$ cat src/rtl/mips_pkg.sv
// Shared register-file constants and the writeback selection record used by
// the writeback arbiter.
package mips_pkg;

    localparam int REG_W = 5;
    localparam int NREGS = 32;
    localparam logic [REG_W-1:0] REG_ZERO = 5'd0;

    typedef struct packed {
        logic             valid;
        logic             is_lat;
        logic [REG_W-1:0] rd;
    } wb_sel_t;

    // Register 0 is hardwired, so a result aimed there never reaches the file.
    function automatic logic reg_writable(input logic [REG_W-1:0] rd);
        return rd != REG_ZERO;
    endfunction

endpackage

$ cat src/rtl/wb_result_fifo.sv
// Long-latency result FIFO: DEPTH entries, extra pointer MSB distinguishes
// full from empty, no same-cycle bypass from push to pop.
module wb_result_fifo #(
    parameter int DEPTH = 4,
    parameter int EW    = 37
) (
    input  logic          clk,
    input  logic          rst,
    input  logic          push_i,
    input  logic          pop_i,
    input  logic [EW-1:0] wdata_i,
    output logic [EW-1:0] rdata_o,
    output logic          full_o,
    output logic          empty_o
);
    localparam int AW = $clog2(DEPTH);
    localparam logic [AW:0] PTR_ONE = {{AW{1'b0}}, 1'b1};

    logic [AW:0]   wptr_q, rptr_q;
    logic [EW-1:0] mem_q [DEPTH];

    assign full_o  = (wptr_q[AW] != rptr_q[AW]) && (wptr_q[AW-1:0] == rptr_q[AW-1:0]);
    assign empty_o = (wptr_q == rptr_q);
    assign rdata_o = mem_q[rptr_q[AW-1:0]];

    // Pointer update; reset discards all stored entries.
    always_ff @(posedge clk) begin
        if (rst) begin
            wptr_q <= {(AW+1){1'b0}};
            rptr_q <= {(AW+1){1'b0}};
        end else begin
            if (push_i && !full_o) begin
                wptr_q <= wptr_q + PTR_ONE;
            end
            if (pop_i && !empty_o) begin
                rptr_q <= rptr_q + PTR_ONE;
            end
        end
    end

    // Storage write.
    always_ff @(posedge clk) begin
        if (push_i && !full_o && !rst) begin
            mem_q[wptr_q[AW-1:0]] <= wdata_i;
        end
    end

endmodule

$ cat src/rtl/wb_write_arbiter_chk.sv
// Flags an ALU write aimed at a register whose long-latency result is still
// outstanding (WAW ordering violation upstream).
module wb_write_arbiter_chk
    import mips_pkg::*;
(
    input logic             clk,
    input logic             rst,
    input logic             alu_valid,
    input logic [REG_W-1:0] alu_reg,
    input logic [NREGS-1:0] pending_i
);

    a_no_alu_waw: assert property (@(posedge clk) disable iff (rst)
        !(alu_valid && pending_i[alu_reg]));

endmodule

$ cat src/rtl/wb_write_arbiter.sv
// Writeback arbiter: ALU results take priority, long-latency results drain
// from a FIFO on ALU-idle cycles; tracks in-flight destinations for decode.
module wb_write_arbiter
    import mips_pkg::*;
#(
    parameter int DEPTH = 4,
    parameter int W     = 32
) (
    input  logic             clk,
    input  logic             rst,
    input  logic             alu_valid,
    input  logic [REG_W-1:0] alu_reg,
    input  logic [W-1:0]     alu_data,
    input  logic             lat_valid,
    output logic             lat_ready,
    input  logic [REG_W-1:0] lat_reg,
    input  logic [W-1:0]     lat_data,
    input  logic             issue_valid,
    output logic             issue_ready,
    input  logic [REG_W-1:0] issue_reg,
    input  logic [REG_W-1:0] q1_reg,
    input  logic [REG_W-1:0] q2_reg,
    output logic             q1_busy,
    output logic             q2_busy,
    output logic             regWrite,
    output logic [REG_W-1:0] writeReg,
    output logic [W-1:0]     writeData
);
    localparam int EW = REG_W + W;

    logic             fifo_full_s, fifo_empty_s, push_s, pop_s;
    logic [EW-1:0]    head_s;
    wb_sel_t          sel_s;
    logic [W-1:0]     sel_data_s;

    logic             regwrite_q, regwrite_d;
    logic [REG_W-1:0] writereg_q, writereg_d;
    logic [W-1:0]     writedata_q, writedata_d;
    logic             out_is_lat_q, out_is_lat_d;
    logic [NREGS-1:0] pending_q, pending_d;

    assign lat_ready   = !fifo_full_s && !rst;
    assign push_s      = lat_valid && lat_ready;
    assign pop_s       = !alu_valid && !fifo_empty_s && !rst;
    assign issue_ready = !pending_q[issue_reg] && !rst;
    assign q1_busy     = pending_q[q1_reg] && reg_writable(q1_reg);
    assign q2_busy     = pending_q[q2_reg] && reg_writable(q2_reg);

    assign regWrite  = regwrite_q;
    assign writeReg  = writereg_q;
    assign writeData = writedata_q;

    wb_result_fifo #(.DEPTH(DEPTH), .EW(EW)) u_fifo (
        .clk     (clk),
        .rst     (rst),
        .push_i  (push_s),
        .pop_i   (pop_s),
        .wdata_i ({lat_reg, lat_data}),
        .rdata_o (head_s),
        .full_o  (fifo_full_s),
        .empty_o (fifo_empty_s)
    );

    wb_write_arbiter_chk u_chk (
        .clk       (clk),
        .rst       (rst),
        .alu_valid (alu_valid),
        .alu_reg   (alu_reg),
        .pending_i (pending_q)
    );

    // Source selection: ALU first, then FIFO head, else idle.
    always_comb begin
        sel_s      = '{valid: 1'b0, is_lat: 1'b0, rd: REG_ZERO};
        sel_data_s = {W{1'b0}};
        if (alu_valid) begin
            sel_s      = '{valid: 1'b1, is_lat: 1'b0, rd: alu_reg};
            sel_data_s = alu_data;
        end else if (!fifo_empty_s) begin
            sel_s      = '{valid: 1'b1, is_lat: 1'b1, rd: head_s[EW-1:W]};
            sel_data_s = head_s[W-1:0];
        end else begin
            sel_s      = '{valid: 1'b0, is_lat: 1'b0, rd: REG_ZERO};
        end
    end

    // Next output and scoreboard state; idle cycles hold the last reg/data.
    always_comb begin
        regwrite_d   = sel_s.valid && reg_writable(sel_s.rd);
        out_is_lat_d = sel_s.valid && sel_s.is_lat;
        writereg_d   = writereg_q;
        writedata_d  = writedata_q;
        if (sel_s.valid) begin
            writereg_d  = sel_s.rd;
            writedata_d = sel_data_s;
        end else begin
            writereg_d  = writereg_q;
        end
        // Clear lands on the edge the registered long-latency write commits.
        pending_d = pending_q;
        if (out_is_lat_q) begin
            pending_d[writereg_q] = 1'b0;
        end else begin
            pending_d = pending_q;
        end
        if (issue_valid && issue_ready && reg_writable(issue_reg)) begin
            pending_d[issue_reg] = 1'b1;
        end else begin
            pending_d[REG_ZERO] = 1'b0;
        end
    end

    // Output registers and pending scoreboard.
    always_ff @(posedge clk) begin
        if (rst) begin
            regwrite_q   <= 1'b0;
            writereg_q   <= REG_ZERO;
            writedata_q  <= {W{1'b0}};
            out_is_lat_q <= 1'b0;
            pending_q    <= {NREGS{1'b0}};
        end else begin
            regwrite_q   <= regwrite_d;
            writereg_q   <= writereg_d;
            writedata_q  <= writedata_d;
            out_is_lat_q <= out_is_lat_d;
            pending_q    <= pending_d;
        end
    end

endmodule

$ cat config.mk
export PLATFORM = asap7
export DESIGN_NAME = wb_write_arbiter
export DESIGN_NICKNAME = d
export VERILOG_FILES = /design/src/rtl/mips_pkg.sv /design/src/rtl/wb_result_fifo.sv /design/src/rtl/wb_write_arbiter_chk.sv /design/src/rtl/wb_write_arbiter.sv
export SDC_FILE = /design/constraint.sdc
export NUM_CORES = 1
export LEC_CHECK = 0
export ABC_AREA = 1
export BUFFER_PORTS_ARGS = -buffer_cell BUFx2_ASAP7_75t_R
export CAP_MARGIN = 20
export CORE_UTILIZATION = 50
export CORNER = WC
export DETAILED_ROUTE_END_ITERATION = 10
export GPL_ROUTABILITY_DRIVEN = 0
export PLACE_DENSITY = 0.7
export SLEW_MARGIN = 40
export SYNTH_ARGS = -nofsm -noshare
export SYNTH_HDL_FRONTEND = slang
export SYNTH_HIERARCHICAL = 1
export SYNTH_MINIMUM_KEEP_SIZE = 0
export SYNTH_SLANG_ARGS = --single-unit
$ cat constraint.sdc
# times in ps, capacitances in fF
create_clock -name clk -period 877 [get_ports clk]
set_clock_uncertainty 5 [all_clocks]
set_input_delay 43.85 -clock clk [delete_from_list [all_inputs] [get_ports clk]]
set_output_delay 43.85 -clock clk [all_outputs]
set_load 2 [all_outputs]
==> results of run 1 <==
## repair_timing
action,in CTS,in global routing
setup buffers,0,0
hold endpoints to repair,192,8
endpoints found under the setup margin,0,0
hold buffers,222,6
## through the flow
step / setup slack (ps) / area, um2 / power [mW] / utilization, % / hold WS, ps
4_1_cts: 216 / 239 / 0.678 / 57.9 / 0.375
6_report: 210 / 241 / 0.679 / 58.4 / 11.4
2_1_floorplan: 350 / 209 / 0.453 / - / 51.0
3_3_place_gp: 240 / 214 / 0.478 / 51.9 / 87.5
5_1_grt: 191 / 241 / 0.700 / 58.4 / 4.58
3_5_place_dp: 223 / 216 / 0.482 / 52.4 / 88.1
## path summary, 6_finish.rpt
| path | start | endpoint | slack, ps |
|---|---|---|---|
| worst min-delay path | lat_valid | u_fifo/wptr_q[0]$_SDFFE_PP0P_ | 11 |
| worst min register to register | u_fifo/mem_q[3][17]$_DFFE_PP_ | u_fifo/mem_q[3][17]$_DFFE_PP_ | 88 |
| worst max-delay path | u_fifo/wptr_q[0]$_SDFFE_PP0P_ | u_fifo/mem_q[0][34]$_DFFE_PP_ | 210 |
| worst max register to register | u_fifo/wptr_q[0]$_SDFFE_PP0P_ | u_fifo/mem_q[0][34]$_DFFE_PP_ | 210 |
## registers in the layout, indices dropped and copies added (netlist names), named ones only
register / cells
u_fifo/rptr_q: 3
u_fifo/wptr_q: 3
writeReg: 5
u_fifo/mem_q: 148
out_is_lat_q: 1
pending_q: 32
regWrite: 1
writeData: 32
## synth_stat cells
| master | count | area share, % |
|---|---|---|
| AO21x1 | 263 | 11 |
| DFFHQNx1 | 227 | 32 |
| INVx1 | 225 | 4.7 |
| NAND2x1 | 198 | 8.3 |
| OAI21x1 | 169 | 9.4 |
| NAND3x1 | 160 | 12 |
| BUFx2 | 82 | 2.9 |
| AND2x2 | 54 | 2.3 |
| NOR2x1 | 53 | 2.2 |
| AOI21x1 | 50 | 2.8 |
| AO22x1 | 37 | 2.3 |
| AND3x1 | 22 | 0.92 |
| NAND3x2 | 21 | 2.9 |
| BUFx3 | 16 | 0.67 |
| OA21x2 | 14 | 0.68 |
| BUFx4f | 10 | 0.56 |
| BUFx12f | 7 | 0.88 |
| NAND2x2 | 7 | 0.49 |
| OAI22x1 | 7 | 0.49 |
| OR3x1 | 7 | 0.29 |
| BUFx6f | 4 | 0.28 |
| XOR2x2 | 4 | 0.31 |
| NOR2x2 | 3 | 0.21 |
| OA211x2 | 3 | 0.17 |
| INVx2 | 2 | 0.056 |
| XNOR2x1 | 2 | 0.17 |
| AO32x1 | 1 | 0.056 |
| AOI211x1 | 1 | 0.084 |
| BUFx12 | 1 | 0.11 |
| BUFx5 | 1 | 0.056 |
| INVx11 | 1 | 0.091 |
| INVx3 | 1 | 0.035 |
| INVx6 | 1 | 0.056 |
| NOR3x1 | 1 | 0.077 |
| NOR3x2 | 1 | 0.14 |
| OR3x2 | 1 | 0.049 |
| OR4x1 | 1 | 0.049 |
| XNOR2x2 | 1 | 0.077 |
## power breakdown
group          switching (mW)  internal, mW  total (mW)
Sequential             0.0160         0.294       0.311
Combinational          0.0986        0.0777       0.178
Clock                  0.0854         0.105       0.190
Total                   0.200         0.476       0.679
## layout make-up
cell class | count | area share (%)
clock buffer | 48 | 2.70
sequential | 227 | 27.5
multi-input combinational | 1081 | 50.1
timing repair buffer | 406 | 13.5
inverter | 230 | 4.40
tap | 150 | 1.82
## worst reg2reg max path: stages (launching register included)
cell      delay [ps]
DFFHQNx1         130
XNOR2x1           54
NAND2x1           42
NOR2x1            28
NOR2x1            22
AND2x2            42
OAI21x1           42
NOR2x2            97
BUFx3             96
NAND3x1           32
BUFx2             35
NAND2x1           15
## layer usage
layer	vias to the layer above	global-route usage [%]	wire length [um]
M7	-	0	0
M6	0	0	1
M5	2	2.39	145
M4	151	2.07	420
M3	902	24.1	2400
M2	8360	26.5	1870
M1	6059	-	-
## logic make-up (layout without fill, tap and decap cells)
group / after synthesis / after routing / share of synthesized area, %
AND/OR/NAND/NOR: 529 / 529 / 30.3
AO/OA/AOI/OAI: 545 / 545 / 27.1
flip-flops: 227 / 227 / 31.7
buffers and inverters: 351 / 684 / 10.4
XOR/XNOR: 7 / 7 / 0.552
==> flow_metrics.py, run 1 <==
metrics = {
    "setup_path": {
        "slowest_stage": "DFFHQNx1",
        "critical_path.cell_chain": "XNOR2x1 > NAND2x1 > NOR2x1 > NOR2x1 > AND2x2 > OAI21x1 > NOR2x2 > BUFx3 > NAND3x1 > BUFx2 > NAND2x1",
        "cp.depth": 11,
        "critPathCaptureType": "register",
        "worstPathRequired_ps": 992,
        "crit_type": "reg2reg",
        "crit_buf_inv": 2,
        "critPathArrivalTime_ps": 782,
        "path_max_fanout": 16,
        "worst_setup_path_start_kind": "register",
        "slowest_delay_ps": 130,
        "critical-path-top-delay-family": "simple AND/OR/NAND/NOR gates",
        "reg2regPathDepth": 11,
    },
    "drt": {
        "drc_errors": 0,
        "antenna_violating_nets_post_route": 0,
        "totalWireLength_mm": 4.83,
        "dr.pass1.iters": 4,
        "vias": 15500,
        "vias_per_cell": 7.22,
        "drtIter0Drc": 306,
        "wl_per_cell_um": 2.25,
    },
    "timing": {
        "finalHoldViolCount": 0,
        "finalSetupViolCount": 0,
        "finalMaxSlewViolations": 0,
        "rsz0062_at_grt": "no",
        "post-route-period-util_pct": 76.1,
        "tightestPinTransition_ps": 186,
        "setup_tns_ps": 0,
        "slew_headroom_pct": 41.9,
        "fmax_ghz": 1.50,
        "fin_crit_ps": 667,
    },
    "logic_synthesis": {
        "yosysWarnings": 33,
        "synth_nets": 1753,
        "synth.distinct_cells": 38,
        "ys_seq_elements": 227,
        "syn_inst": 1659,
        "yosysSeqAreaShare_pct": 31.7,
        "syn_area_per_cell_um2": 0.126,
        "syn_area_um2": 209,
    },
    "cts": {
        "cts_tree": "built",
        "clkTransAtPathRegs_ps": 23,
        "postCtsResizedCells": 0,
        "cts.sinks": 227,
        "cts_buffers": 28,
        "cts_root_buf": "BUFx4",
        "htreeDepth": 1,
        "cts.path.max_buffers": 3,
        "clk-insertion-delay-late_ps": 149,
    },
    "placement": {
        "place_inst": 1856,
        "portBuffers": 135,
        "hpwl_mm": 3.18,
    },
    "finish": {
        "instances_no_fill": 2142,
        "antennaDiodeCount": 0,
        "nFillCells": 2148,
        "multiInputGateArea_um2": 121,
        "layout-drive-gt1-share_pct": 29.0,
        "final_cell_mix": "BUFx2, AO21x1, DFFHQNx1",
        "area_delta_synth_final_pct": 15.5,
        "nets": 2068,
        "final_common_cell": "BUFx2",
        "ff_latch_area_um2": 66.2,
    },
    "status": {
        "status": "finished, final reports clean",
    },
    "floorplanning": {
        "io_pins": 136,
        "initial_core_util_pct": 50.6,
        "dieArea_um2": 503,
        "die-width_um": 22.4,
        "dieHeight_um": 22.4,
        "core_area_um2": 412,
        "row_count": 75,
    },
    "power_and_ir_drop": {
        "p_leak_nw": 2660,
        "vdd_drop_max_v": 0.00117,
        "p_per_area_mw_per_mm2": 2820,
    },
    "run": {
        "max_cap_violations": 0,
    },
    "global_route": {
        "first_global_vias": 14500,
        "grt_pass1_wl_mm": 7.46,
        "grt_max_degree": 75,
        "overflow": 0,
        "track_usage_pct": 11.4,
    },
    "hold_path": {
        "hp-class": "in2reg",
        "whs_path_depth": 6,
    },
}
Note: power is estimated with default switching activity, not from simulation.
==> run 2, diff against run 1 <==
--- a/config.mk
+++ b/config.mk
@@ -12,7 +12,7 @@
 export CORNER = WC
 export DETAILED_ROUTE_END_ITERATION = 10
 export GPL_ROUTABILITY_DRIVEN = 0
-export PLACE_DENSITY = 0.7
+export PLACE_DENSITY = 0.73
 export SLEW_MARGIN = 40
 export SYNTH_ARGS = -nofsm -noshare
 export SYNTH_HDL_FRONTEND = slang
==> constraint.sdc (replaced) <==
# times in ps, capacitances in fF
create_clock -name clk -period 610 [get_ports clk]
set_clock_uncertainty 5 [all_clocks]
set_input_delay 30.5 -clock clk [delete_from_list [all_inputs] [get_ports clk]]
set_output_delay 30.5 -clock clk [all_outputs]
set_load 2 [all_outputs]
==> run 2 against run 1 <==
Combinational power up 51%. Sequential power up 44%. Register-to-register slack worse by 180 ps. Clock-buffer cell count shrank 1. Wire length grew 2.0%. First-iteration DRC count fell by 13%. Total power up 46%. Critical path depth increased by 1. Largest cell class unchanged. Via count rose by 2.9%.
==> flow_metrics.py, run 2 (same netlist as run 1, synthesis figures left out) <==
metrics = {
    "status": {
        "status": "finished, final reports clean",
    },
    "timing": {
        "finalMaxSlewViolations": 0,
        "post-route-period-util_pct": 95.2,
        "finalSetupViolCount": 0,
        "fin_crit_ps": 581,
        "tightestPinTransition_ps": 190,
        "rsz0062_at_grt": "no",
        "fmax_ghz": 1.72,
        "finalHoldViolCount": 0,
        "setup_tns_ps": 0,
        "slew_headroom_pct": 40.7,
    },
    "finish": {
        "layout-drive-gt1-share_pct": 31.4,
        "final_common_cell": "BUFx2",
        "ff_latch_area_um2": 66.2,
        "area_delta_synth_final_pct": 18.1,
        "nets": 2136,
        "antennaDiodeCount": 0,
        "largest_reg_flops": 148,
        "multiInputGateArea_um2": 121,
        "final_util_pct": 59.8,
        "final_cell_area_um2": 246,
        "final_cell_mix": "BUFx2, AO21x1, DFFHQNx1",
        "nFillCells": 1996,
    },
    "cts": {
        "cts_buffers": 29,
        "clkTransAtPathRegs_ps": 23,
        "cts.path.max_buffers": 3,
        "clk-insertion-delay-late_ps": 150,
        "htreeDepth": 1,
        "cts.sinks": 227,
        "cts_root_buf": "BUFx4",
        "cts_tree": "built",
    },
    "hold_path": {
        "hp-class": "in2reg",
    },
    "floorplanning": {
        "core_area_um2": 412,
        "die-width_um": 22.4,
        "row_count": 75,
        "io_pins": 136,
        "initial_core_util_pct": 50.6,
        "dieHeight_um": 22.4,
        "dieArea_um2": 503,
    },
    "drt": {
        "drc_errors": 0,
        "drtIter0Drc": 267,
        "totalWireLength_mm": 4.93,
        "vias": 15900,
        "vias_per_cell": 7.21,
        "dr.pass1.iters": 4,
        "antenna_violating_nets_post_route": 0,
        "wl_per_cell_um": 2.23,
    },
    "setup_path": {
        "worstPathRequired_ps": 744,
        "reg2reg_setup_slack_ps": 29,
        "critPathCaptureType": "register",
        "r2r-end": "u_fifo/mem_q[2][22]$_DFFE_PP_",
        "worst_setup_path_start_kind": "register",
        "crit_type": "reg2reg",
        "reg2regPathDepth": 12,
        "crit_end": "u_fifo/mem_q[2][22]$_DFFE_PP_",
        "startpoint": "u_fifo/rptr_q[0]$_SDFFE_PP0P_",
        "rr_startpoint": "u_fifo/rptr_q[0]$_SDFFE_PP0P_",
        "critPathArrivalTime_ps": 715,
        "path_max_fanout": 14,
    },
    "placement": {
        "place_area_um2": 218,
        "hpwl_mm": 3.28,
        "portBuffers": 135,
    },
    "power_and_ir_drop": {
        "p_leak_nw": 2750,
        "vdd_drop_max_v": 0.00150,
        "p_per_area_mw_per_mm2": 4030,
    },
    "global_route": {
        "grt_max_degree": 48,
        "track_usage_pct": 11.7,
        "grt_pass1_wl_mm": 7.68,
        "overflow": 0,
        "first_global_vias": 14900,
    },
    "run": {
        "max_cap_violations": 0,
    },
}
## run 2: worst max-delay path, cell delays in order (launching register included)
cell	delay [ps]
DFFHQNx1	104
XNOR2x1	45
NAND2x1	39
NOR2x1	27
NOR2x1	20
AND2x2	37
INVx1	17
AOI21x1	60
NAND2x1	65
BUFx5	73
OAI21x1	27
NAND2x1	18
BUFx2	29
## run 2: power breakdown
group          leakage (nW)  internal, mW  switching (mW)  total, mW
Clock                   117         0.151           0.126      0.278
Sequential              622         0.423          0.0241      0.448
Combinational          2010         0.121           0.145      0.268
Total                  2750         0.695           0.295      0.993
## run 2: metal layers
layer	track usage, %	wire [um]	up-vias
M7	0	0	-
M6	0	0	0
M5	2.26	128	0
M4	2.10	472	140
M3	25.3	2530	986
M2	26.7	1790	8607
M1	-	-	6195
## run 2: layout make-up
type | count | area share [%]
clock buffers | 47 | 2.64
clock inverters | 1 | 0.0473
inverters | 230 | 4.30
multi-input cells | 1081 | 49.0
flip-flops and latches | 227 | 26.9
well taps | 150 | 1.77
repair buffers | 473 | 15.3
## run 2: timing repair
| item | in CTS | in global routing |
|---|---|---|
| endpoints found under the setup margin | 0 | 23 |
| hold buffers | 259 | 21 |
| setup buffers | 0 | 0 |
| gates resized for setup | 0 | 1 |
| hold endpoints to repair | 211 | 35 |
## run 2: how the worst min path moves through the flow
stage	start	end	slack [ps]	depth (start not counted)
2_1_floorplan	lat_reg[4]	u_fifo/mem_q[1][36]$_DFFE_PP_	38	2
3_3_place_gp	lat_data[9]	u_fifo/mem_q[1][9]$_DFFE_PP_	81	3
3_5_place_dp	lat_data[9]	u_fifo/mem_q[1][9]$_DFFE_PP_	82	3
4_1_cts	lat_data[7]	u_fifo/mem_q[2][7]$_DFFE_PP_	0.7	6
5_1_grt	lat_data[30]	u_fifo/mem_q[0][30]$_DFFE_PP_	-0.1	6
6_report	lat_data[30]	u_fifo/mem_q[0][30]$_DFFE_PP_	8	6
## run 2: per-stage QoR
step                      hold slack (ps)  setup slack [ps]  power, mW  instances
after floorplan                      37.7              82.5      0.650       1659
after global placement               81.5              63.8      0.688       1868
after detailed placement             82.0              58.2      0.696       1877
after CTS                           0.728              7.29      0.988       2184
after global routing               -0.115              2.96       1.02       2209
final                                7.94              29.0      0.993       2209
==> run 3, diff against run 2 <==
==> constraint.sdc (replaced) <==
# times in ps, capacitances in fF
create_clock -name clk -period 505 [get_ports clk]
set_clock_uncertainty 5 [all_clocks]
set_input_delay 25.25 -clock clk [delete_from_list [all_inputs] [get_ports clk]]
set_output_delay 25.25 -clock clk [all_outputs]
set_load 2 [all_outputs]
==> run 3 against run 2 <==
Cell count is 0.41% higher. Combinational power is 19% higher. Register-to-register slack worse by 15 ps. Global-route usage is 0.085 points lower. Sequential share of layout area is 0.13 points lower. Total power is 19% higher. Setup slack worse by 22 ps.
==> flow_metrics.py, run 3 (same netlist as run 1, synthesis figures left out) <==
metrics = {
    "timing": {
        "post-route-period-util_pct": 98.6,
        "finalHoldViolCount": 0,
        "fin_crit_ps": 498,
        "finalSetupViolCount": 0,
        "finalMaxSlewViolations": 0,
        "fmax_ghz": 2.01,
        "tightestPinTransition_ps": 179,
        "rsz0062_at_grt": "yes",
        "slew_headroom_pct": 44.0,
    },
    "floorplanning": {
        "core_area_um2": 412,
        "die-width_um": 22.4,
        "dieArea_um2": 503,
        "initial_core_util_pct": 50.6,
        "dieHeight_um": 22.4,
        "row_count": 75,
        "io_pins": 136,
    },
    "setup_path": {
        "worst_setup_path_start_kind": "register",
        "crit_type": "reg2out",
        "worstPathRequired_ps": 475,
        "path_max_fanout": 2,
        "critPathArrivalTime_ps": 468,
        "critPathCaptureType": "output port",
    },
    "finish": {
        "multiInputGateArea_um2": 121,
        "antennaDiodeCount": 0,
        "final_common_cell": "BUFx2",
        "largest_reg_flops": 148,
        "final_cell_mix": "BUFx2, AO21x1, DFFHQNx1",
        "nFillCells": 2062,
        "final_util_pct": 60.1,
        "nets": 2146,
        "area_delta_synth_final_pct": 18.7,
        "instances_no_fill": 2218,
        "ff_latch_area_um2": 66.2,
        "layout-drive-gt1-share_pct": 31.7,
    },
    "power_and_ir_drop": {
        "vdd_drop_max_v": 0.00210,
        "power.share.sequential_pct": 45.6,
        "clockPowerShare_pct": 27.4,
        "intPower_mw": 0.832,
        "p_per_area_mw_per_mm2": 4780,
        "p_leak_nw": 2780,
        "pwr-share-comb_pct": 27.0,
        "swShare_pct": 29.5,
        "switchingPower_mw": 0.350,
    },
    "global_route": {
        "first_global_vias": 14800,
        "grt_pass1_wl_mm": 7.63,
        "overflow": 0,
        "grt_max_degree": 54,
        "track_usage_pct": 11.6,
    },
    "drt": {
        "wl_per_cell_um": 2.22,
        "drc_errors": 0,
        "vias": 15800,
        "antenna_violating_nets_post_route": 0,
        "drtIter0Drc": 230,
        "vias_per_cell": 7.13,
        "dr.pass1.iters": 4,
        "totalWireLength_mm": 4.93,
    },
    "placement": {
        "portBuffers": 135,
        "hpwl_mm": 3.35,
        "place_inst": 1897,
    },
    "status": {
        "status": "finished, final reports clean",
    },
    "hold_path": {
        "hp-class": "in2reg",
    },
    "cts": {
        "clk-insertion-delay-late_ps": 151,
        "cts_root_buf": "BUFx4",
        "cts_tree": "built",
        "cts_buffers": 28,
        "htreeDepth": 1,
        "cts.sinks": 227,
        "cts.path.max_buffers": 3,
        "clkTransAtPathRegs_ps": 23,
    },
    "run": {
        "max_cap_violations": 0,
    },
}
run 3: cell types whose count changed in the layout (fill, tap and decap cells not counted), sizes merged:
cell | previous run | this run
BUF | 520 | 530
INV | 231 | 230
run 3: worst paths after layout:
kind / cells after the start / slack, ps / to / start
hold / removal: 6 / 6 / u_fifo/mem_q[0][2]$_DFFE_PP_ / lat_data[2]
setup / recovery: 8 / 7 / q2_busy / pending_q[27]$_SDFF_PP0_
setup reg to reg: 8 / 14 / regWrite$_SDFF_PP0_ / register
hold reg to reg: 3 / 89 / u_fifo/mem_q[3][34]$_DFFE_PP_ / u_fifo/mem_q[3][34]$_DFFE_PP_
run 3: per-stage QoR:
step | TNS (ps) | worst slack [ps] | hold WS [ps] | power [mW] | instance area [um2]
global route | -39.7 | -12.8 | -0.126 | 1.22 | 248
finish | 0 | 7.06 | 5.96 | 1.18 | 248
detailed placement | 0 | 7.07 | 77.8 | 0.840 | 220
global placement | 0 | 16.4 | 76.2 | 0.834 | 219
CTS | -0.107 | -0.107 | 0.498 | 1.18 | 243
floorplan | -43.9 | -1.75 | 32.4 | 0.786 | 209
run 3: routing by layer:
metal  wire (um)  part of all wire [%]  vias up  track usage, %
M3          2530                    51      903            24.8
M6             0                     0        0               0
M1             -                     -     6212               -
M5           116                   2.4        0            1.97
M7             0                     0        -               0
M4           456                   9.2      132            2.18
M2          1830                    37     8563            27.1
run 3: repair_timing:
item	4_1_cts	5_1_grt
hold buffers	227	15
gates resized for setup	1	16
setup buffers	10	17
pin swaps	5	9
endpoints found under the setup margin	2	94
gates cloned	0	3
endpoints found under the hold margin	217	30
run 3: critical path, stage by stage, from the launching register on:
cell and delay, ps:
DFFHQNx1 87, INVx1 23, AO21x1 35, AO21x1 33
OA21x2 27, OA211x2 49, OAI21x1 22, NAND2x1 15
BUFx3 30
run 3: power by group through the flow:
stage          registers (mW)  clock network [mW]  logic (mW)
2_1_floorplan           0.549                   0       0.237
3_3_place_gp            0.553                   0       0.281
3_5_place_dp            0.554                   0       0.286
4_1_cts                 0.540               0.327       0.311
5_1_grt                 0.543               0.341       0.335
6_report                0.540               0.325       0.319
run 3: layout make-up:
class,instances,share of cell area [%]
Multi-Input combinational cell,1081,48.8
Sequential cell,227,26.7
Timing Repair Buffer,484,15.9
Inverter,230,4.25
Clock buffer,46,2.57
Tap cell,150,1.77
